### config.mk
export PLATFORM = ihp-sg13g2
export DESIGN_NAME = bcd_seq_monitor
export DESIGN_NICKNAME = d
export VERILOG_FILES = /design/src/rtl/bcd_seq_monitor_pkg.sv /design/src/rtl/bcd_seq_monitor_inc.sv /design/src/rtl/bcd_seq_monitor.sv
export SDC_FILE = /design/constraint.sdc
export NUM_CORES = 1
export LEC_CHECK = 0
export BUFFER_PORTS_ARGS = -buffer_cell sg13g2_buf_2
export CAP_MARGIN = 25
export CORE_UTILIZATION = 55
export DETAILED_ROUTE_END_ITERATION = 7
export GPL_TIMING_DRIVEN = 0
export PLACE_DENSITY_LB_ADDON = 0.08
export SYNTH_ARGS = -nofsm -noshare
export SYNTH_HDL_FRONTEND = slang
export SYNTH_HIERARCHICAL = 1
export SYNTH_SLANG_ARGS = --single-unit
### constraint.sdc
create_clock -name clk -period 2.5 [get_ports clk]
set_clock_uncertainty 0.1 [all_clocks]
set_input_delay 0.5 -clock clk [delete_from_list [all_inputs] [get_ports clk]]
set_output_delay 0.5 -clock clk [all_outputs]
set_load 0.01 [all_outputs]
### src/rtl/bcd_seq_monitor_pkg.sv
// Shared types and constants for the BCD sequence monitor.
// Successor helper used by the expected-value logic.
package bcd_seq_monitor_pkg;

  typedef enum logic {
    SYNC  = 1'b0,
    TRACK = 1'b1
  } state_t;

  localparam logic [3:0] BCD_MAX  = 4'd9;
  localparam logic [7:0] BCD2_SAT = 8'h99;

  function automatic logic [3:0] bcd_succ(
    input logic [3:0] v,
    input logic       up
  );
    logic [3:0] r;
    if (up) begin
      r = (v == BCD_MAX) ? 4'd0 : v + 4'd1;
    end else begin
      r = (v == 4'd0) ? BCD_MAX : v - 4'd1;
    end
    return r;
  endfunction

endpackage

### src/rtl/bcd_seq_monitor_inc.sv
// Two-digit BCD tally that stops at 99.
// Units roll 9->0 and carry into tens.
module bcd2_sat_inc
  import bcd_seq_monitor_pkg::*;
(
  input  logic       clk,
  input  logic       reset,
  input  logic       inc,
  output logic [7:0] cnt
);

  always_ff @(posedge clk) begin
    if (reset) begin
      cnt <= 8'h00;
    end else if (inc && cnt != BCD2_SAT) begin
      if (cnt[3:0] == BCD_MAX) begin
        cnt <= {cnt[7:4] + 4'd1, 4'd0};
      end else begin
        cnt <= {cnt[7:4], cnt[3:0] + 4'd1};
      end
    end
  end

endmodule

### src/rtl/bcd_seq_monitor.sv
// Checks an up/down BCD counter stream for legal successors,
// tallies errors and wraps, and flags lock after LOCK_N matches.
module bcd_seq_monitor
  import bcd_seq_monitor_pkg::*;
#(
  parameter int unsigned LOCK_N = 4
) (
  input  logic       clk,
  input  logic       reset,
  input  logic       m,
  input  logic [3:0] din,
  output logic       locked,
  output logic       err,
  output logic [7:0] err_cnt,
  output logic [7:0] wrap_cnt
);

  localparam logic [3:0] LOCK = 4'(LOCK_N);

  state_t     state, state_nx;
  logic [3:0] prev, expd;
  logic [3:0] match_cnt, match_nx;
  logic       m_q;
  logic       vld, hit, bad, wrap;
  logic       locked_nx, load;

  assign vld  = din <= BCD_MAX;
  assign expd = bcd_succ(prev, m_q);
  assign hit  = (state == TRACK) && vld && (din == expd);
  assign bad  = !vld || ((state == TRACK) && !hit);
  assign load = (state == TRACK) || vld;

  // Wrap direction follows the mode that produced this sample.
  assign wrap = hit && (m_q
    ? (prev == BCD_MAX && din == 4'd0)
    : (prev == 4'd0 && din == BCD_MAX));

  always_ff @(posedge clk) begin
    if (reset) state <= SYNC;
    else       state <= state_nx;
  end

  always_comb begin
    state_nx = state;
    unique case (state)
      SYNC:  if (vld)  state_nx = TRACK;
      TRACK: if (!vld) state_nx = SYNC;
      default:         state_nx = SYNC;
    endcase
  end

  always_comb begin
    match_nx  = match_cnt;
    locked_nx = locked;
    if (bad) begin
      match_nx  = 4'd0;
      locked_nx = 1'b0;
    end else if (hit) begin
      if (match_cnt != LOCK) match_nx = match_cnt + 4'd1;
      locked_nx = (match_nx == LOCK);
    end
  end

  always_ff @(posedge clk) begin
    if (reset) begin
      prev      <= 4'd0;
      m_q       <= 1'b0;
      match_cnt <= 4'd0;
      locked    <= 1'b0;
      err       <= 1'b0;
    end else begin
      if (load) begin
        prev <= din;
        m_q  <= m;
      end
      match_cnt <= match_nx;
      locked    <= locked_nx;
      err       <= bad;
    end
  end

  bcd2_sat_inc u_err (
    .clk   (clk),
    .reset (reset),
    .inc   (bad),
    .cnt   (err_cnt)
  );

  bcd2_sat_inc u_wrap (
    .clk   (clk),
    .reset (reset),
    .inc   (wrap),
    .cnt   (wrap_cnt)
  );

endmodule

==> impl_metrics.env, run 1 <==
export IMPL_outcome="complete, no violations"
export IMPL_hold_buffers=0
export IMPL_gp_congestion=0.473
export IMPL_clkLatencyLatePin_ns=0.19
export IMPL_worstSetupEndpointType="register"
export IMPL_clk_path_buf_depth=2
export IMPL_io_buffers=24
export IMPL_power_switching_uw=148
export IMPL_finalNonFillerCells=285
export IMPL_grt_pass1_wl_um=8920
export IMPL_hold_viol_final=0
export IMPL_critPathMaxFanout=8
export IMPL_clockPowerShare_pct=18.7
export IMPL_root_buffer="buf_4"
export IMPL_rows=20
export IMPL_num_vias=1578
export IMPL_cp_slowest_cell="o21ai_1"
export IMPL_arrival_ns=2.19
export IMPL_setup_viol=0
export IMPL_dp_hpwl_um=4170
export IMPL_slew_violations=0
export IMPL_cts_tree="built"
export IMPL_hold_path_class="register to register"
export IMPL_grtUsageTotal_pct=6.10
export IMPL_reg2reg_from="prev[0]"
export IMPL_start_kind="register"
export IMPL_leakagePower_uw=0.140
export IMPL_min_from="locked"
export IMPL_start_util_pct=57.1
export IMPL_htree_levels=2
export IMPL_num_io_pins=25
export IMPL_first_pass_iters=4
export IMPL_cellInternalPower_uw=734
export IMPL_synth_warning_count=5
export IMPL_antenna_left=0
export IMPL_worst_pin_slew_ns=0.379
export IMPL_antenna_found_initial=0
export IMPL_slowest_delay_ns=0.31
export IMPL_ys_seq_elements=28
export IMPL_die_area_um2=12800
export IMPL_wire_per_inst_um=19.0
export IMPL_grt_max_degree=9
export IMPL_post_route_drc_count=0
export IMPL_core_um2=5880
export IMPL_pwr_share_seq_pct=70.6
export IMPL_ys_types=32
export IMPL_drv_fanout=0
export IMPL_syn_area_um2=3350
export IMPL_die_w_um=113
export IMPL_ff2ff_setup_slack_ns=0.29
export IMPL_fillers=306
export IMPL_placed_cells=277
export IMPL_nWellTaps=0
export IMPL_layout_drive_gt1_share_pct=17.2
export IMPL_period_needed_ns=2.21
export IMPL_die_height_um=113
export IMPL_slew_headroom_pct=84.9
export IMPL_fmax_mhz=452
export IMPL_cp_required_ns=2.48
export IMPL_irDropWorstVdd_v=0.00185
export IMPL_p_comb_share_pct=10.7
export IMPL_drt_total_wl_um=5410
export IMPL_powerDensity_nw_per_um2=226
export IMPL_cts_made_buffers=5
export IMPL_synthCells=220
export IMPL_grt_pass1_vias=1544
export IMPL_vias_per_cell=5.54
export IMPL_nets=294
export IMPL_critPathBufInv=4
export IMPL_path_clk_slew_ns=0.05
export IMPL_post_route_period_util_pct=88.6
export IMPL_synthToLayoutAreaGrowth_pct=16.5
export IMPL_drt_iter0_markers=73
export IMPL_path_cells="buf_16, buf_16, buf_1, nor2b_1, a21o_1, a221oi_1, xnor2_1, nor4_2, buf_2, o21ai_1, nand3_1, nor3_1, mux2_1"
export IMPL_clock_sinks=28
export IMPL_cpLargestDelayFamily="compound AO/OA/AOI/OAI gates"
export IMPL_ys_seq_area_share_pct=40.9
export IMPL_avgSynthCellArea_um2=15.2
export IMPL_startpoint="prev[0]"
export IMPL_cpMostUsedCell="buf_16"
export IMPL_maxCapViolCount=0
export IMPL_synthFlopType="dfrbpq_1"
export IMPL_swShare_pct=16.8
export IMPL_rsz0062_at_grt="false"
export IMPL_overflow=0
export IMPL_critical_path_class="register to register"
export IMPL_antenna_cells=0
export IMPL_tns_ns=0
## through the flow
| step | cell area, µm² | setup slack [ns] | utilization, % | hold slack, ns | power (µW) |
|---|---|---|---|---|---|
| after floorplan | 3540 | 0.513 | - | 0.199 | 698 |
| after global routing | 3910 | 0.121 | 66.5 | 0.256 | 917 |
| after detailed placement | 3810 | 0.129 | 64.8 | 0.213 | 723 |
| after global placement | 3750 | 0.186 | 63.9 | 0.212 | 719 |
| final | 3910 | 0.285 | 66.5 | 0.223 | 882 |
| after CTS | 3880 | 0.143 | 66.1 | 0.226 | 890 |
## cells in the mapped netlist (all sizes together), types with 3 or more instances
cell / count / area share [%]
dfrbpq: 28 / 41
nand2: 21 / 4.5
a21oi: 20 / 5.4
nor2: 20 / 4.4
o21ai: 15 / 4.1
nor2b: 14 / 4.2
inv: 13 / 2.1
nand2b: 12 / 3.6
nor3: 12 / 3.5
buf: 8 / 5.4
and2: 7 / 1.9
mux2: 7 / 3.8
a221oi: 6 / 2.6
nand3: 6 / 1.6
nand4: 5 / 1.6
xor2: 5 / 2.2
and4: 3 / 1.3
nand3b: 3 / 1.1
nor4: 3 / 1.9
tiehi: 3 / 0.65
## kinds of logic after synthesis
kind of cell / synth area share, %
AO/OA/AOI/OAI: 13.5
XOR/XNOR: 3.03
buffers and inverters: 7.46
flip-flops: 40.9
multiplexers: 3.79
other: 0.649
AND/OR/NAND/NOR: 30.7
## layout by cell type (no fill, tap or decap), types with 2 or more instances in the layout
master / n
dfrbpq_1: 28
inv_1: 13
nor3_1: 11
nand3b_1: 3
nand2_1: 21
and4_1: 3
nor2_1: 19
a221oi_1: 6
nor4_2: 3
nand2b_2: 2
o21ai_1: 15
buf_2: 28
xnor2_1: 2
nor2b_1: 10
nand2b_1: 10
a22oi_1: 2
a21oi_1: 20
buf_4: 6
nand4_1: 5
a21o_1: 2
tiehi: 28
or2_1: 2
buf_8: 2
and2_1: 7
buf_1: 10
xor2_1: 5
mux2_1: 7
nand3_1: 6
nor2b_2: 4
buf_16: 2
## state kept, by name (all words and copies together), names as in the netlist
signal and count:
err 1, locked 1, m_q 1, match_cnt 4
prev 4, state 1, u_err/cnt 8, u_wrap/cnt 8
## final timing paths
| check | to | cells after the start |
|---|---|---|
| max reg2reg | u_err/cnt[6] | 13 |
| min reg2reg | locked | 2 |
| max | u_err/cnt[6] | 13 |
| min | locked | 2 |
## metal layers
| metal | GRT usage [%] | vias up | wire (µm) |
|---|---|---|---|
| Metal5 | 0 | - | 0 |
| Metal4 | 0 | 0 | 87 |
| Metal3 | 8.91 | 29 | 2170 |
| Metal2 | 16.4 | 662 | 3150 |
| Metal1 | - | 887 | - |
## power by group through the flow
stage	Combinational (µW)	Sequential, µW	Clock [µW]
floorplan	67.7	631	0
global placement	87.7	631	0
detailed placement	92.0	631	0
CTS	92.5	622	175
global route	105	622	190
finish	94.0	623	165
## layout make-up
| class | instances | area, µm² | area share, % |
|---|---|---|---|
| Sequential cell | 28 | 1370 | 35.1 |
| Timing Repair Buffer | 35 | 299 | 7.66 |
| Multi-Input combinational cell | 168 | 1710 | 43.8 |
| Clock buffer | 5 | 72.6 | 1.86 |
| Buffer | 8 | 180 | 4.60 |
| Tie cell | 28 | 203 | 5.20 |
| Inverter | 13 | 70.8 | 1.81 |
## worst register-to-register path, delay by kind of cell, from the launching register on
kind / cells / stage delay [ns]
compound gates: 3 / 0.58
xor+xnor: 1 / 0.14
buf+inv: 4 / 0.40
flops: 1 / 0.22
mux: 1 / 0.18
simple gates: 4 / 0.48
## timing repair
action / CTS / global route
resized for setup: 0 / 0
endpoints found under the setup margin: 0 / 3
setup buffers: 0 / 3
Power figures use the tool's default switching activity.
==> run 2: changes to the inputs <==
--- a/config.mk
+++ b/config.mk
@@ -5,6 +5,7 @@
 export SDC_FILE = /design/constraint.sdc
 export NUM_CORES = 1
 export LEC_CHECK = 0
+export ABC_AREA = 1
 export BUFFER_PORTS_ARGS = -buffer_cell sg13g2_buf_2
 export CAP_MARGIN = 25
 export CORE_UTILIZATION = 55
==> run 2 against run 1 <==
Critical path depth decreased by 1. Worst setup slack improved by 0.38 ns. Sequential power increased by 1%. Clock power about the same. Power increased by 1.2%. Register-to-register slack improved by 0.41 ns. Via count increased by 8.6%. Synthesized cell count increased by 25%. Worst hold slack got worse by 0.018 ns. Area after synthesis increased by 1.5%. Non-clock buffer count decreased by 17. Critical path type is now primary input to register.
==> impl_metrics.env, run 2 <==
export IMPL_hold_viol_final=0
export IMPL_root_buffer="buf_4"
export IMPL_reg_top3="u_err/cnt (8), u_wrap/cnt (8)"
export IMPL_drt_total_wl_um=5410
export IMPL_rows=20
export IMPL_synth_area_leaders="dfrbpq_1 (40%), nand2_1 (13%), nor2_1 (11%), nand3_1 (5.6%), xnor2_1 (5.1%)"
export IMPL_antenna_left=0
export IMPL_irDropWorstVdd_v=0.00175
export IMPL_yosysTopAreaCell="dfrbpq_1"
export IMPL_stdcell_area_um2=3890
export IMPL_worstSetupEndpointType="register"
export IMPL_wire_per_inst_um=16.4
export IMPL_cts_tree="built"
export IMPL_hold_path_class="register to register"
export IMPL_r2r_end="u_wrap/cnt[7]"
export IMPL_ys_seq_area_share_pct=40.3
export IMPL_postCtsSetupBuffers=0
export IMPL_synth_warning_count=5
export IMPL_post_route_drc_count=0
export IMPL_hold_buffers=0
export IMPL_layout_drive_gt1_share_pct=14.8
export IMPL_synth_comb_area_leader="simple AND/OR/NAND/NOR gates"
export IMPL_dr_wl_metal4_um=68
export IMPL_die_w_um=114
export IMPL_min_from="u_wrap/cnt[3]"
export IMPL_synthMuxAreaShare_pct=0
export IMPL_cts_made_buffers=5
export IMPL_synth_xor_area_share_pct=5.12
export IMPL_reg2reg_from="prev[0]"
export IMPL_num_vias=1713
export IMPL_avgSynthCellArea_um2=12.4
export IMPL_grt_pass1_wl_um=8980
export IMPL_start_kind="primary input"
export IMPL_grtUsageTotal_pct=6.05
export IMPL_holdPathEnd="u_wrap/cnt[3]"
export IMPL_slew_headroom_pct=89.9
export IMPL_overflow=0
export IMPL_gp_congestion=0.467
export IMPL_synthSimpleGateAreaFrac_pct=42.6
export IMPL_critical_path_class="primary input to register"
export IMPL_powerDensity_nw_per_um2=229
export IMPL_fmax_mhz=546
export IMPL_wl_metal3_um=2270
export IMPL_rr_worst_depth=13
export IMPL_synthCells=274
export IMPL_wl_metal2_um=3070
export IMPL_period_needed_ns=1.83
export IMPL_dp_hpwl_um=4280
export IMPL_outcome="complete, no violations"
export IMPL_leakagePower_uw=0.136
export IMPL_routed_top_layer="Metal4"
export IMPL_ys_seq_elements=28
export IMPL_mostFrequentLayoutCells="nand2_1 (59), nor2_1 (52), inv_1 (31), dfrbpq_1 (28), tiehi (28)"
export IMPL_rsz0062_at_grt="false"
export IMPL_syn_area_um2=3400
export IMPL_tns_ns=0
export IMPL_cts_resized=0
export IMPL_core_um2=5910
export IMPL_antenna_found_initial=0
export IMPL_ys_types=18
export IMPL_final_common_cell="nand2_1"
export IMPL_synth_compound_area_share_pct=6.13
export IMPL_htree_levels=2
export IMPL_slew_violations=0
export IMPL_synthToLayoutAreaGrowth_pct=14.3
export IMPL_post_route_period_util_pct=73.3
export IMPL_yosysMostFrequentCell="nand2_1"
export IMPL_maxCapViolCount=0
export IMPL_grt_pass1_vias=1636
export IMPL_clk_path_buf_depth=2
export IMPL_synth_common_cells="nand2_1 (59), nor2_1 (52), inv_1 (31)"
export IMPL_dpl_cell_area_um2=3820
export IMPL_drv_fanout=0
export IMPL_worst_pin_slew_ns=0.252
export IMPL_num_io_pins=25
export IMPL_critPathMaxFanout=4
export IMPL_cp_required_ns=2.47
export IMPL_clkLatencyLatePin_ns=0.20
export IMPL_arrival_ns=1.80
export IMPL_setup_viol=0
export IMPL_die_area_um2=12900
export IMPL_vias_per_cell=5.19
export IMPL_start_util_pct=57.5
export IMPL_ff2ff_setup_slack_ns=0.70
export IMPL_antenna_cells=0
export IMPL_io_buffers=24
export IMPL_die_height_um=114
export IMPL_yosys_area_top_type_share_pct=40.3
export IMPL_path_clk_slew_ns=0.05
export IMPL_clock_sinks=28
export IMPL_synthFlopType="dfrbpq_1"
export IMPL_first_pass_iters=4
export IMPL_nWellTaps=0
export IMPL_whs_path_depth=2
export IMPL_nets=339
export IMPL_drt_iter0_markers=61
export IMPL_power_total_uw=892
export IMPL_grt_max_degree=9
run 2: layout make-up:
type	count	area, µm²
Fill cell	330	2020
Multi-Input combinational cell	211	1830
Sequential cell	28	1370
Timing Repair Buffer	26	232
Tie cell	28	203
Inverter	32	176
Clock buffer	5	72.6
run 2: logic make-up after synthesis:
| group | after synthesis |
|---|---|
| AOI/OAI and AO/OA | 23 |
| xor gates and xnor gates | 12 |
| buffers and inverters | 32 |
| DFF | 28 |
| other | 3 |
| and+or+nand+nor | 176 |
run 2: worst max path at each step:
stage | startpoint | to | slack [ns] | depth (start not counted)
finish | din[2] | u_wrap/cnt[7] | 0.67 | 12
global route | prev[0] | u_wrap/cnt[1] | 0.52 | 14
CTS | din[1] | u_wrap/cnt[7] | 0.67 | 12
detailed placement | din[1] | u_wrap/cnt[7] | 0.46 | 12
global placement | din[1] | u_wrap/cnt[1] | 0.46 | 12
floorplan | din[2] | u_wrap/cnt[3] | 0.82 | 11
run 2: where the power goes:
part,internal [µW],switching [µW]
Sequential,618,11.7
Combinational,34.6,61.3
Clock,74.1,92.3
run 2: metal layers:
metal	track usage, %	vias up
Metal1	-	971
Metal2	15.4	725
Metal3	9.48	17
Metal4	0	0
Metal5	0	-
run 2: worst max-delay path, stage by stage:
cell and delay, ns:
buf_2 0.07, nor2_1 0.11, nor2_1 0.12, nor3_2 0.14, nand2_1 0.09, nor2_2 0.08, nand2_2 0.08, nor2_1 0.14
inv_1 0.09, nor3_1 0.19, nand2_1 0.09, a21oi_1 0.09
run 2: stage by stage:
step,hold slack [ns],utilization [%],instances,setup slack (ns)
after global placement,0.198,64.3,323,0.459
after detailed placement,0.199,64.5,325,0.457
after floorplan,0.204,-,299,0.821
final,0.205,65.8,330,0.669
after CTS,0.214,65.8,330,0.667
after global routing,0.233,65.8,330,0.521
==> run 3: changes to the inputs <==
==> constraint.sdc (replaced) <==
create_clock -name clk -period 1.8 [get_ports clk]
set_clock_uncertainty 0.1 [all_clocks]
set_input_delay 0.36 -clock clk [delete_from_list [all_inputs] [get_ports clk]]
set_output_delay 0.36 -clock clk [all_outputs]
set_load 0.01 [all_outputs]
==> run 3 against run 2 <==
Register-to-register slack lost 0.59 ns. Clock power is 39% higher. Combinational power up 42%. Critical endpoint is now u_err/cnt[6]. Routed wire length increased by 3.8%. Utilization rose by 1.0 points. Non-clock buffer count up 3.
==> impl_metrics.env, run 3 (same netlist as run 2, synthesis figures left out) <==
export IMPL_power_total_uw=1240
export IMPL_die_height_um=114
export IMPL_finalNonFillerCells=333
export IMPL_grtUsageTotal_pct=6.12
export IMPL_worstSetupEndpointType="register"
export IMPL_path_cells="nor2_2, nand3_1, nand3_1, nand3_1, nand2_2, nor2_2, nand2_2, nand2_2, nand2_1, nand3_1, buf_1, nand2_1, a21oi_1"
export IMPL_dp_hpwl_um=4280
export IMPL_layout_drive_gt1_share_pct=17.7
export IMPL_maxCapViolCount=0
export IMPL_final_common_cell="nand2_1"
export IMPL_antenna_left=0
export IMPL_wl_metal2_um=3190
export IMPL_gp_congestion=0.467
export IMPL_cts_made_buffers=5
export IMPL_num_vias=1766
export IMPL_worst_pin_slew_ns=0.245
export IMPL_critPathMaxFanout=6
export IMPL_core_um2=5910
export IMPL_first_pass_iters=5
export IMPL_metal3_usage_pct=9.51
export IMPL_die_area_um2=12900
export IMPL_holdWs_ns=0.209
export IMPL_root_buffer="buf_4"
export IMPL_fmax_mhz=591
export IMPL_slew_headroom_pct=90.2
export IMPL_irDropWorstVdd_v=0.00484
export IMPL_path_clk_slew_ns=0.05
export IMPL_placed_cells=325
export IMPL_fillers=326
export IMPL_whs_path_depth=2
export IMPL_wire_per_inst_um=16.9
export IMPL_hold_buffers=0
export IMPL_setup_viol=0
export IMPL_synthToLayoutAreaGrowth_pct=16.1
export IMPL_grt_max_degree=9
export IMPL_use_metal2_pct=15.7
export IMPL_start_util_pct=57.5
export IMPL_post_route_drc_count=0
export IMPL_rows=20
export IMPL_cp_required_ns=1.78
export IMPL_rr_worst_depth=13
export IMPL_reg_top3="u_err/cnt (8), u_wrap/cnt (8)"
export IMPL_cpMostUsedCell="nand3_1"
export IMPL_mostFrequentLayoutCells="nand2_1 (58), nor2_1 (51), inv_1 (29), tiehi (28), dfrbpq_1 (26)"
export IMPL_hold_viol_final=0
export IMPL_slowest_delay_ns=0.22
export IMPL_arrival_ns=1.67
export IMPL_antenna_found_initial=0
export IMPL_slew_violations=0
export IMPL_powerDensity_nw_per_um2=315
export IMPL_critical_path_class="register to register"
export IMPL_vias_per_cell=5.30
export IMPL_drv_fanout=0
export IMPL_hold_path_class="register to register"
export IMPL_dr_wl_metal4_um=108
export IMPL_start_kind="register"
export IMPL_nWellTaps=0
export IMPL_grt_pass1_vias=1642
export IMPL_rsz0062_at_grt="true"
export IMPL_period_needed_ns=1.69
export IMPL_num_io_pins=25
export IMPL_outcome="complete, no violations"
export IMPL_die_w_um=114
export IMPL_htree_levels=2
export IMPL_grt_use_metal4_pct=0
export IMPL_drt_iter0_markers=52
export IMPL_nets=342
export IMPL_leakagePower_uw=0.134
export IMPL_ff2ff_setup_slack_ns=0.11
export IMPL_busiest_layer="Metal2"
export IMPL_cts_tree="built"
export IMPL_wl_metal3_um=2310
export IMPL_antenna_cells=0
export IMPL_drt_total_wl_um=5610
export IMPL_cp_slowest_cell="dfrbpq_2"
export IMPL_clock_sinks=28
export IMPL_overflow=0
export IMPL_grt_pass1_wl_um=9070
export IMPL_post_route_period_util_pct=94.0
export IMPL_clk_path_buf_depth=2
export IMPL_clkLatencyLatePin_ns=0.20
export IMPL_io_buffers=24
run 3: cell types whose count changed in the layout (fill, tap and decap cells not counted), sizes merged:
cell,before,now
buf,31,34
run 3: critical path, delay by kind of cell (launching register included):
kind / cells / cell delay, ns
AND/OR/NAND/NOR: 11 / 1.06
AO/OA/AOI/OAI: 1 / 0.06
buffers and inverters: 1 / 0.12
flip-flops: 1 / 0.22
run 3: cell type report:
| class | count | area [µm²] | area share (%) |
|---|---|---|---|
| Tie cell | 28 | 203 | 5.14 |
| Clock buffer | 5 | 72.6 | 1.84 |
| Multi-Input combinational cell | 211 | 1870 | 47.2 |
| Inverter | 32 | 180 | 4.55 |
| Timing Repair Buffer | 29 | 254 | 6.43 |
| Sequential cell | 28 | 1380 | 34.8 |
run 3: report_power, final:
group          total [µW]  switching (µW)  internal (µW)
registers             877            16.7            860
logic                 136            86.5           49.3
clock network         232             129            103
run 3: timing repair:
item / CTS / global route
setup buffers: 0 / 3
setup endpoints to repair: 1 / 16
resized for setup: 2 / 8
pin swaps: 0 / 4
run 3: path summary, 6_finish.rpt:
path                                    start            end
worst min register to register  u_wrap/cnt[3]  u_wrap/cnt[3]
worst min-delay path            u_wrap/cnt[3]  u_wrap/cnt[3]
worst max-delay path                  prev[0]   u_err/cnt[6]
worst max register to register        prev[0]   u_err/cnt[6]
run 3: stage by stage:
stage	area (µm²)	util [%]	setup TNS [ns]	setup WS [ns]
after global routing	3950	66.8	-0.151	-0.0384
after floorplan	3590	-	0	0.261
after global placement	3800	64.3	-0.679	-0.101
after CTS	3900	66.0	0	0.0346
final	3950	66.8	0	0.107
after detailed placement	3820	64.5	-0.577	-0.103
run 3: layer usage:
metal / share of wire [%] / vias up
Metal1: - / 976
Metal2: 57 / 759
Metal3: 41 / 31
Metal4: 1.9 / 0
Metal5: 0 / -
